**src/rtl/mc_ctrl_fsm.sv**
```systemverilog
// ---------------------------------------------------------------------------
// mc_ctrl_fsm -- multi-cycle control sequencer for the single-datapath MIPS core.
//
// Each instruction moves through FETCH -> DECODE -> EXEC/BRANCH/JUMP ->
// MEM_RD/MEM_WR -> WB_*. The block drives the IR/PC/GPR/DM write strobes and
// the select lines of the shared ALU, DM and GPR paths. It also counts retired
// instructions.
//
// Ports
//   clk          system clock, rising edge
//   rst          synchronous active-high reset; forces every output to 0
//   opcode/funct IR fields, sampled in DECODE
//   zero         ALU zero flag, sampled in BRANCH
//   oflow        ALU signed overflow, sampled in EXEC (addi only)
//   ir_wr        load IR from instruction memory
//   pc_wr        load PC from npc (exactly once per instruction)
//   npc_sel      00 pc+4, 01 branch target, 10 j/jal target, 11 jr (rs)
//   reg_wr       GPR write enable
//   regdst       1 selects rd, 0 selects rt as the write register
//   link         jal: write register 31 with pc+4
//   memtoreg     1 selects DM data, 0 selects the ALU result for the write
//   mem_wr       DM write enable
//   alusrc       1 selects the extended immediate, 0 selects rt data
//   ext_sel      1 sign-extends, 0 zero-extends the immediate
//   aluop        000 add, 001 sub, 010 or, 011 slt, 100 lui
//   lb_flag      byte load
//   sb_flag      byte store
//   instr_done   one-cycle pulse on the last cycle of each instruction
//   retired_cnt  count of instr_done pulses, wraps modulo 2^CNT_W
//   state        current state, for debug
// ---------------------------------------------------------------------------
module mc_ctrl_fsm #(
  parameter int CNT_W = 32
) (
  input  logic             clk,
  input  logic             rst,
  input  logic [5:0]       opcode,
  input  logic [5:0]       funct,
  input  logic             zero,
  input  logic             oflow,
  output logic             ir_wr,
  output logic             pc_wr,
  output logic [1:0]       npc_sel,
  output logic             reg_wr,
  output logic             regdst,
  output logic             link,
  output logic             memtoreg,
  output logic             mem_wr,
  output logic             alusrc,
  output logic             ext_sel,
  output logic [2:0]       aluop,
  output logic             lb_flag,
  output logic             sb_flag,
  output logic             instr_done,
  output logic [CNT_W-1:0] retired_cnt,
  output logic [3:0]       state
);

  typedef enum logic [3:0] {
    S_FETCH  = 4'd0,
    S_DECODE = 4'd1,
    S_EXEC   = 4'd2,
    S_MEM_RD = 4'd3,
    S_MEM_WR = 4'd4,
    S_WB_ALU = 4'd5,
    S_WB_MEM = 4'd6,
    S_BRANCH = 4'd7,
    S_JUMP   = 4'd8
  } state_t;

  localparam logic [5:0] OP_R    = 6'h00, OP_J   = 6'h02, OP_JAL = 6'h03,
                         OP_BEQ  = 6'h04, OP_ADDI = 6'h08, OP_ORI = 6'h0D,
                         OP_LUI  = 6'h0F, OP_LB  = 6'h20, OP_LW  = 6'h23,
                         OP_SB   = 6'h28, OP_SW  = 6'h2B;
  localparam logic [5:0] FN_JR   = 6'h08, FN_ADDU = 6'h21, FN_SUBU = 6'h23,
                         FN_SLT  = 6'h2A;
  localparam logic [2:0] ALU_ADD = 3'b000, ALU_SUB = 3'b001, ALU_OR = 3'b010,
                         ALU_SLT = 3'b011, ALU_LUI = 3'b100;

  function automatic logic is_r_alu(input logic [5:0] op, input logic [5:0] fn);
    return (op == OP_R) && (fn == FN_ADDU || fn == FN_SUBU || fn == FN_SLT);
  endfunction

  function automatic logic is_exec(input logic [5:0] op, input logic [5:0] fn);
    return is_r_alu(op, fn) || op == OP_ORI || op == OP_LUI || op == OP_ADDI ||
           op == OP_LW || op == OP_LB || op == OP_SW || op == OP_SB;
  endfunction

  function automatic logic is_jump(input logic [5:0] op, input logic [5:0] fn);
    return op == OP_J || op == OP_JAL || (op == OP_R && fn == FN_JR);
  endfunction

  state_t           state_q;
  logic [5:0]       op_q, funct_q;
  logic             ov_q;
  logic             ir_wr_q, pc_wr_q, reg_wr_q, regdst_q, link_q, memtoreg_q;
  logic             mem_wr_q, lb_q, sb_q, done_q;
  logic [1:0]       npc_q;
  logic [CNT_W-1:0] cnt_q;

  // Input-dependent terms: an unsupported instruction retires in DECODE
  // itself, and the branch decision uses zero in the BRANCH cycle. Neither
  // can be known a cycle early, so they are merged onto the registered strobes.
  logic illegal_dec, done_c;
  assign illegal_dec = (state_q == S_DECODE) &&
                       !(is_exec(opcode, funct) || is_jump(opcode, funct) ||
                         opcode == OP_BEQ);
  assign done_c      = done_q | illegal_dec;

  always_ff @(posedge clk) begin
    // NOTE: all state here uses non-blocking assignments, so every branch
    // sees the register values from before this edge.
    ir_wr_q    <= 1'b0;
    pc_wr_q    <= 1'b0;
    npc_q      <= 2'b00;
    reg_wr_q   <= 1'b0;
    regdst_q   <= 1'b0;
    link_q     <= 1'b0;
    memtoreg_q <= 1'b0;
    mem_wr_q   <= 1'b0;
    lb_q       <= 1'b0;
    sb_q       <= 1'b0;
    done_q     <= 1'b0;
    if (rst) begin
      state_q <= S_FETCH;
      op_q    <= '0;
      funct_q <= '0;
      ov_q    <= 1'b0;
      cnt_q   <= '0;
      ir_wr_q <= 1'b1;  // strobe of the FETCH cycle that follows reset
    end else begin
      if (done_c) cnt_q <= cnt_q + 1'b1;
      // Each transition loads the strobes of the state being entered.
      unique case (state_q)
        S_FETCH: state_q <= S_DECODE;
        S_DECODE: begin
          op_q    <= opcode;
          funct_q <= funct;
          if (is_exec(opcode, funct)) begin
            state_q <= S_EXEC;
          end else if (opcode == OP_BEQ) begin
            state_q <= S_BRANCH;
            pc_wr_q <= 1'b1;
            done_q  <= 1'b1;
          end else if (is_jump(opcode, funct)) begin
            state_q  <= S_JUMP;
            pc_wr_q  <= 1'b1;
            done_q   <= 1'b1;
            npc_q    <= (opcode == OP_R) ? 2'b11 : 2'b10;
            reg_wr_q <= (opcode == OP_JAL);
            link_q   <= (opcode == OP_JAL);
          end else begin
            state_q <= S_FETCH;
            ir_wr_q <= 1'b1;
          end
        end
        S_EXEC: begin
          ov_q <= (op_q == OP_ADDI) ? oflow : 1'b0;
          if (op_q == OP_LW || op_q == OP_LB) begin
            state_q <= S_MEM_RD;
            lb_q    <= (op_q == OP_LB);
          end else if (op_q == OP_SW || op_q == OP_SB) begin
            state_q  <= S_MEM_WR;
            mem_wr_q <= 1'b1;
            sb_q     <= (op_q == OP_SB);
            pc_wr_q  <= 1'b1;
            done_q   <= 1'b1;
          end else begin
            state_q  <= S_WB_ALU;
            reg_wr_q <= 1'b1;  // suppressed on addi overflow via ov_q
            regdst_q <= (op_q == OP_R);
            pc_wr_q  <= 1'b1;
            done_q   <= 1'b1;
          end
        end
        S_MEM_RD: begin
          state_q    <= S_WB_MEM;
          reg_wr_q   <= 1'b1;
          memtoreg_q <= 1'b1;
          lb_q       <= (op_q == OP_LB);
          pc_wr_q    <= 1'b1;
          done_q     <= 1'b1;
        end
        default: begin
          state_q <= S_FETCH;
          ir_wr_q <= 1'b1;
        end
      endcase
    end
  end

  // ALU selects decode from the latched instruction, so they hold their EXEC
  // values through the MEM and WB states without extra registers.
  always_comb begin
    // NOTE: defaults first keep every path assigned, so no latch is inferred.
    aluop   = ALU_ADD;
    alusrc  = 1'b0;
    ext_sel = 1'b0;
    if (!rst) begin
      case (state_q)
        S_EXEC, S_MEM_RD, S_MEM_WR, S_WB_ALU, S_WB_MEM: begin
          case (op_q)
            OP_R: begin
              if (funct_q == FN_SUBU)     aluop = ALU_SUB;
              else if (funct_q == FN_SLT) aluop = ALU_SLT;
            end
            OP_ORI: begin
              aluop  = ALU_OR;
              alusrc = 1'b1;
            end
            OP_LUI: begin
              aluop  = ALU_LUI;
              alusrc = 1'b1;
            end
            default: begin  // addi and all loads/stores: signed add
              alusrc  = 1'b1;
              ext_sel = 1'b1;
            end
          endcase
        end
        S_BRANCH: aluop = ALU_SUB;
        default: ;
      endcase
    end
  end

  // Reset blanks every output immediately, which also kills any write strobe
  // of an instruction caught mid-flight.
  assign ir_wr       = ~rst & ir_wr_q;
  assign pc_wr       = ~rst & (pc_wr_q | illegal_dec);
  assign npc_sel     = rst ? 2'b00 : (npc_q | {1'b0, (state_q == S_BRANCH) & zero});
  assign reg_wr      = ~rst & reg_wr_q & ~((state_q == S_WB_ALU) & ov_q);
  assign regdst      = ~rst & regdst_q;
  assign link        = ~rst & link_q;
  assign memtoreg    = ~rst & memtoreg_q;
  assign mem_wr      = ~rst & mem_wr_q;
  assign lb_flag     = ~rst & lb_q;
  assign sb_flag     = ~rst & sb_q;
  assign instr_done  = ~rst & done_c;
  assign retired_cnt = rst ? '0 : cnt_q;
  assign state       = rst ? 4'd0 : state_q;

endmodule
```
**config.mk**
```make
export PLATFORM = asap7
export DESIGN_NAME = mc_ctrl_fsm
export DESIGN_NICKNAME = d
export VERILOG_FILES = /design/src/rtl/mc_ctrl_fsm.sv
export SDC_FILE = /design/constraint.sdc
export NUM_CORES = 1
export LEC_CHECK = 0
export BUFFER_PORTS_ARGS = -buffer_cell BUFx3_ASAP7_75t_R
export CAP_MARGIN = 20
export CORE_MARGIN = 1
export CORE_UTILIZATION = 55
export CORNER = TC
export CTS_CLUSTER_SIZE = 14
export DETAILED_ROUTE_END_ITERATION = 8
export PLACE_DENSITY_LB_ADDON = 0.2
export SYNTH_ARGS = -nofsm -noshare
export SYNTH_HDL_FRONTEND = slang
export SYNTH_SLANG_ARGS = --single-unit
```
**constraint.sdc**
```tcl
# times in ps, capacitances in fF
create_clock -name clk -period 424 [get_ports clk]
set_clock_uncertainty 5 [all_clocks]
set_input_delay 0 -clock clk [delete_from_list [all_inputs] [get_ports clk]]
set_output_delay 0 -clock clk [all_outputs]
set_load 5 [all_outputs]
```
==> impl_metrics.csv, run 1 <==
group,metric,value,unit
outcome,status,"finished, final reports clean",
logic_synthesis,netlist_instances,354,
global_route,grtUsageTotal,0.0912,
logic_synthesis,yosysTopAreaCell,"DFFHQNx1",
logic_synthesis,netlist_area,45.5,um^2
floorplan,num_io_pins,69,
logic_synthesis,synth_area_per_cell,0.129,um^2
clock_network,cts_num_sinks,60,
flow_run,drv_cap,0,
timing,rsz0062_at_grt,"no",
logic_synthesis,yosys_warnings,1,
logic_synthesis,syn_nets,370,
worst_setup_path,endpoint_kind,"flop",
clock_network,clk_latency,61,ps
logic_synthesis,yosys.area_share.simple,0.330,
clock_network,cts_buffers,9,
clock_network,cts_tree,"built",
global_route,grt_max_degree,49,
power_and_ir_drop,power_density,6400,nW/um^2
floorplan,die_h,11.1,um
place,port-buffer-count,68,
timing,period_minus_slack,387,ps
clock_network,h-tree-depth,3,
finish,insertedDiodeCount,0,
routing,dr.pass1.iters,4,
timing,fin_ws,37.2,ps
finish,final_cell_mix,"BUFx3, DFFHQNx1, NOR2x1",
floorplan,start_util,0.566,
finish,fillers,435,
logic_synthesis,synth_comb_area_leader,"simple AND/OR/NAND/NOR gates",
timing,max_freq,2590,MHz
timing,tightest_slew,186,ps
global_route,overflow,0,
logic_synthesis,synthTopCellsByArea,"DFFHQNx1, NOR2x1, OA211x2, OAI21x1, AND3x1",
logic_synthesis,ys_ff_latch,60,
timing,finalSetupViolations,0,
floorplan,die-area,123,um^2
place,place_congestion,0.549,
clock_network,post_cts_resized,0,
logic_synthesis,yosys.area.top_type_share,0.385,
routing,vias,3434,
floorplan,rows,33,
finish,syn_to_final_growth,24.5,%
place,pre_cts_slack,40.1,ps
worst_setup_path,crit_type,"flop to flop",
logic_synthesis,synth_ff_type,"DFFHQNx1",
routing,drc_errors,0,
finish,nets,470,
finish,final_common_cell,"BUFx3",
routing,wire_per_inst,1.68,um
routing,ant_nets,0,
clock_network,clk_path_buf_depth,2,
worst_setup_path,critPathLaunchType,"flop",
global_route,grt_pass1_vias,3363,
finish,drive_gt1_frac,0.440,
clock_network,clk_pin_slew_worst_paths,31,ps
timing,hold_viol_final,0,
floorplan,fp.dieW,11.1,um
clock_network,cts_root_buf,"BUFx2",
timing,slew_headroom,0.419,
routing,drtIter0Drc,91,
power_and_ir_drop,leakage,56.1,nW
logic_synthesis,async_flop_share,0,
worst_setup_path,cp.required,469,ps
routing,viasPerCell,6.54,
hold_path,hold_path_class,"input pin to flop",
timing,fin_tns_setup,0,ps
logic_synthesis,synth_compound_area_frac,0.185,
global_route,grt_first_pass_wirelength,1.48,mm
logic_synthesis,ys_seq_area_frac,0.385,
logic_synthesis,synth-xor-area-share,0.0353,
place,dp_hpwl,633,um
worst_setup_path,crit_fanout,9,
logic_synthesis,yosys.area_share.adder,0,
power_and_ir_drop,irDropWorstVdd,2560,uV
timing,drv_slew,0,
routing,routed_wl,884,um
timing,post-route-period-util,0.912,
floorplan,core-area,80.4,um^2
logic_synthesis,synth.distinct_cells,29,
worst_setup_path,cp.arrival,431,ps
==> critical path, stage by stage, from the launching register on <==
cell and delay [ps]:
DFFHQNx1 73, OR4x1 56, OR4x1 45, OR5x1 56, OR2x2 28, AO21x1 46, XOR2x2 46, AND2x2 19
==> final timing paths <==
path / startpoint / endpoint / slack, ps / cells after the start
max reg2reg: cnt_q[7]$_SDFFE_PP0P_ / cnt_q[23]$_SDFFE_PP0P_ / 37 / 7
min reg2reg: cnt_q[19]$_SDFFE_PP0P_ / cnt_q[19]$_SDFFE_PP0P_ / 53 / 1
min: funct[5] / state_q[3]$_SDFF_PP0_ / 11 / 6
max: cnt_q[7]$_SDFFE_PP0P_ / cnt_q[23]$_SDFFE_PP0P_ / 37 / 7
==> metal layers <==
metal,track usage,routed length (um)
M2,0.183,320
M3,0.197,468
M4,0.0302,66
M5,0.0307,29
M6,0,0
M7,0,0
==> kinds of logic after synthesis <==
group,after synthesis
simple gates,165
buf+inv,45
xor+xnor,10
flops,60
compound gates,74
==> stage by stage <==
stage          utilization  instances  area, um^2  hold slack, ps  total power [W]
5_1_grt              0.705        525        56.6            7.22         0.000372
6_report             0.705        525        56.6            11.2         0.000362
2_1_floorplan            -        354        45.5           -2.95         0.000218
3_3_place_gp         0.647        471        52.0            23.0         0.000226
3_5_place_dp         0.647        471        52.0            23.3         0.000227
4_1_cts              0.701        521        56.3           0.351         0.000362
==> report_power, final <==
group / switching [W] / internal (W) / leakage [nW] / total (W)
registers: 0.00000509 / 0.000172 / 13.2 / 0.000177
clock network: 0.0000604 / 0.0000758 / 2.36 / 0.000136
logic: 0.0000260 / 0.0000228 / 40.5 / 0.0000489
total: 0.0000915 / 0.000271 / 56.1 / 0.000362
==> flip-flops by register name, indices dropped and copies added (netlist names) <==
signal / count
cnt_q: 32
done_q: 1
funct_q: 6
ir_wr_q: 1
lb_q: 1
link_q: 1
mem_wr_q: 1
memtoreg_q: 1
npc_q: 2
op_q: 6
ov_q: 1
reg_wr_q: 1
regdst_q: 1
sb_q: 1
state_q: 4
==> synth_stat cells (all sizes together) (3+ instances only) <==
library cell,instances
OR2,12
BUF,24
AND3,24
OA211,25
XOR2,9
AND2,14
OAI21,22
AO32,3
OA21,6
AND4,15
AOI21,4
OR4,9
OR3,13
DFFHQN,60
AO21,12
NAND2,20
INV,21
NOR2,53
AND5,4
==> area by class of cell <==
class | count | area [um^2] | share of cell area
Inverter | 21 | 0.919 | 0.0162
Tap cell | 66 | 1.92 | 0.0340
Sequential cell | 60 | 17.5 | 0.309
Timing Repair Buffer | 113 | 9.33 | 0.165
Clock inverter | 1 | 0.0729 | 0.00129
Multi-Input combinational cell | 249 | 25.1 | 0.443
Clock buffer | 15 | 1.81 | 0.0319
==> repair_timing <==
action	4_1_cts	5_1_grt
hold endpoints to repair	19	4
hold buffers	34	4
setup buffers	0	0
Power figures use the tool's default switching activity.
==> run 2, diff against run 1 <==
--- a/config.mk
+++ b/config.mk
@@ -13,6 +13,7 @@
 export CTS_CLUSTER_SIZE = 14
 export DETAILED_ROUTE_END_ITERATION = 8
 export PLACE_DENSITY_LB_ADDON = 0.2
+export REMOVE_ABC_BUFFERS = 1
 export SYNTH_ARGS = -nofsm -noshare
 export SYNTH_HDL_FRONTEND = slang
 export SYNTH_SLANG_ARGS = --single-unit
==> impl_metrics.csv, run 2 (synthesized netlist as in run 1, its figures left out) <==
group,metric,value,unit
worst_setup_path,critPathLaunchType,"flop",
hold_path,hold_path_class,"input pin to flop",
timing,slew_headroom,0.522,
floorplan,fp.dieW,11.1,um
finish,top_register,"cnt_q",
timing,hold_viol_final,0,
timing,post-route-period-util,0.903,
worst_setup_path,cp.arrival,427,ps
finish,insertedDiodeCount,0,
finish,drive_gt1_frac,0.433,
routing,wire_per_inst,1.60,um
global_route,grt_max_degree,34,
worst_setup_path,endpoint_kind,"flop",
timing,max_freq,2610,MHz
finish,final_common_cell,"BUFx3",
clock_network,postCtsSetupBuffers,0,
floorplan,die_h,11.1,um
clock_network,h-tree-depth,3,
outcome,status,"finished, final reports clean",
clock_network,cts_tree,"built",
clock_network,post_cts_resized,0,
clock_network,clk_latency,61,ps
timing,drv_slew,0,
finish,final_cell_mix,"BUFx3, DFFHQNx1, NOR2x1",
finish,nets,465,
place,port-buffer-count,68,
power_and_ir_drop,p_sw,0.0000871,W
global_route,grt_first_pass_wirelength,1.40,mm
power_and_ir_drop,leakage,55.1,nW
worst_setup_path,cp.required,468,ps
place,dp_hpwl,613,um
global_route,use_m3,0.175,
floorplan,die-area,123,um^2
global_route,m2_usage,0.180,
worst_setup_path,reg2reg_from,"cnt_q[7]$_SDFFE_PP0P_",
power_and_ir_drop,combPwrFrac,0.138,
routing,dr.pass1.iters,3,
routing,ant_nets,0,
clock_network,cts_buffers,9,
power_and_ir_drop,irDropWorstVdd,1570,uV
power_and_ir_drop,power_density,6070,nW/um^2
floorplan,rows,33,
routing,drtIter0Drc,65,
finish,syn_to_final_growth,22.8,%
floorplan,core-area,80.4,um^2
finish,largest_reg_flops,32,
timing,fin_tns_setup,0,ps
clock_network,cts_num_sinks,60,
timing,rsz0062_at_grt,"no",
global_route,overflow,0,
clock_network,clk_pin_slew_worst_paths,29,ps
flow_run,drv_cap,0,
floorplan,num_io_pins,69,
global_route,grt_pass1_vias,3291,
floorplan,start_util,0.566,
power_and_ir_drop,p_int,0.000252,W
worst_setup_path,crit_type,"flop to flop",
timing,tightest_slew,153,ps
finish,postLayoutCoreUtil,0.695,
clock_network,cts_hold_buffers,33,
worst_setup_path,crit_fanout,9,
global_route,grt-busiest-layer,"M2",
finish,reg_top3,"cnt_q x32, funct_q x6, op_q x6",
timing,period_minus_slack,383,ps
place,pre_cts_slack,41.3,ps
clock_network,clk_path_buf_depth,2,
power_and_ir_drop,seqPwrFrac,0.525,
power_and_ir_drop,p_sw_frac,0.257,
global_route,use_m4,0.0319,
hold_path,worstHoldStart,"funct[3]",
worst_setup_path,critPathLaunch,"cnt_q[7]$_SDFFE_PP0P_",
clock_network,cts_root_buf,"BUFx2",
power_and_ir_drop,clock_power_share,0.337,
place,place_congestion,0.521,
timing,finalSetupViolations,0,
global_route,grtUsageTotal,0.0851,
routing,drc_errors,0,
routing,vias,3482,
power_and_ir_drop,power,0.000339,W
routing,viasPerCell,6.71,
routing,routed_wl,831,um
timing,fin_ws,41.2,ps
[run 2: cell count changes in the layout (fill, tap and decap cells not counted), sizes merged]
cell  change
BUF       -5
INV       -1
[run 2: power by group through the flow]
stage	registers, W	logic (W)	clock network (W)
global route	0.000178	0.0000492	0.000119
detailed placement	0.000185	0.0000411	0
CTS	0.000178	0.0000468	0.000115
global placement	0.000185	0.0000408	0
floorplan	0.000185	0.0000276	0
finish	0.000178	0.0000469	0.000114
[run 2: worst paths after layout]
path,endpoint,slack (ps),cells after the start
worst max-delay path,cnt_q[23]$_SDFFE_PP0P_,41,7
worst min-delay path,funct_q[3]$_SDFFE_PP0P_,3,5
worst max register to register,cnt_q[23]$_SDFFE_PP0P_,41,7
worst min register to register,cnt_q[19]$_SDFFE_PP0P_,55,1
[run 2: layer usage]
layer / share of wire / up-vias / routed length [um]
M3: 0.49 / 190 / 408
M1: - / 1416 / -
M5: 0.039 / 0 / 32
M4: 0.078 / 40 / 65
M6: 0 / 0 / 0
M2: 0.39 / 1836 / 325
M7: 0 / - / 0
[run 2: metrics by stage]
stage | hold slack [ps] | instance area [um^2] | cells
4_1_cts | 2.08 | 55.9 | 519
3_3_place_gp | 22.4 | 52.0 | 471
3_5_place_dp | 22.3 | 52.0 | 471
6_report | 3.46 | 55.9 | 519
5_1_grt | 0.987 | 55.9 | 519
2_1_floorplan | -2.95 | 43.5 | 330
[run 2: critical path, stage by stage (launching register included)]
cell and delay, ps:
DFFHQNx1 72, OR4x1 55, OR4x1 44, OR5x1 56, OR2x2 28, AO21x1 46, XOR2x2 46, AND2x2 19
[run 2: area by class of cell]
type | instances | area (um^2)
inverters | 21 | 0.919
flip-flops and latches | 60 | 17.5
well taps | 66 | 1.92
multi-input cells | 249 | 25.1
repair buffers | 108 | 8.97
clock buffers | 15 | 1.49
fillers | 444 | 24.5
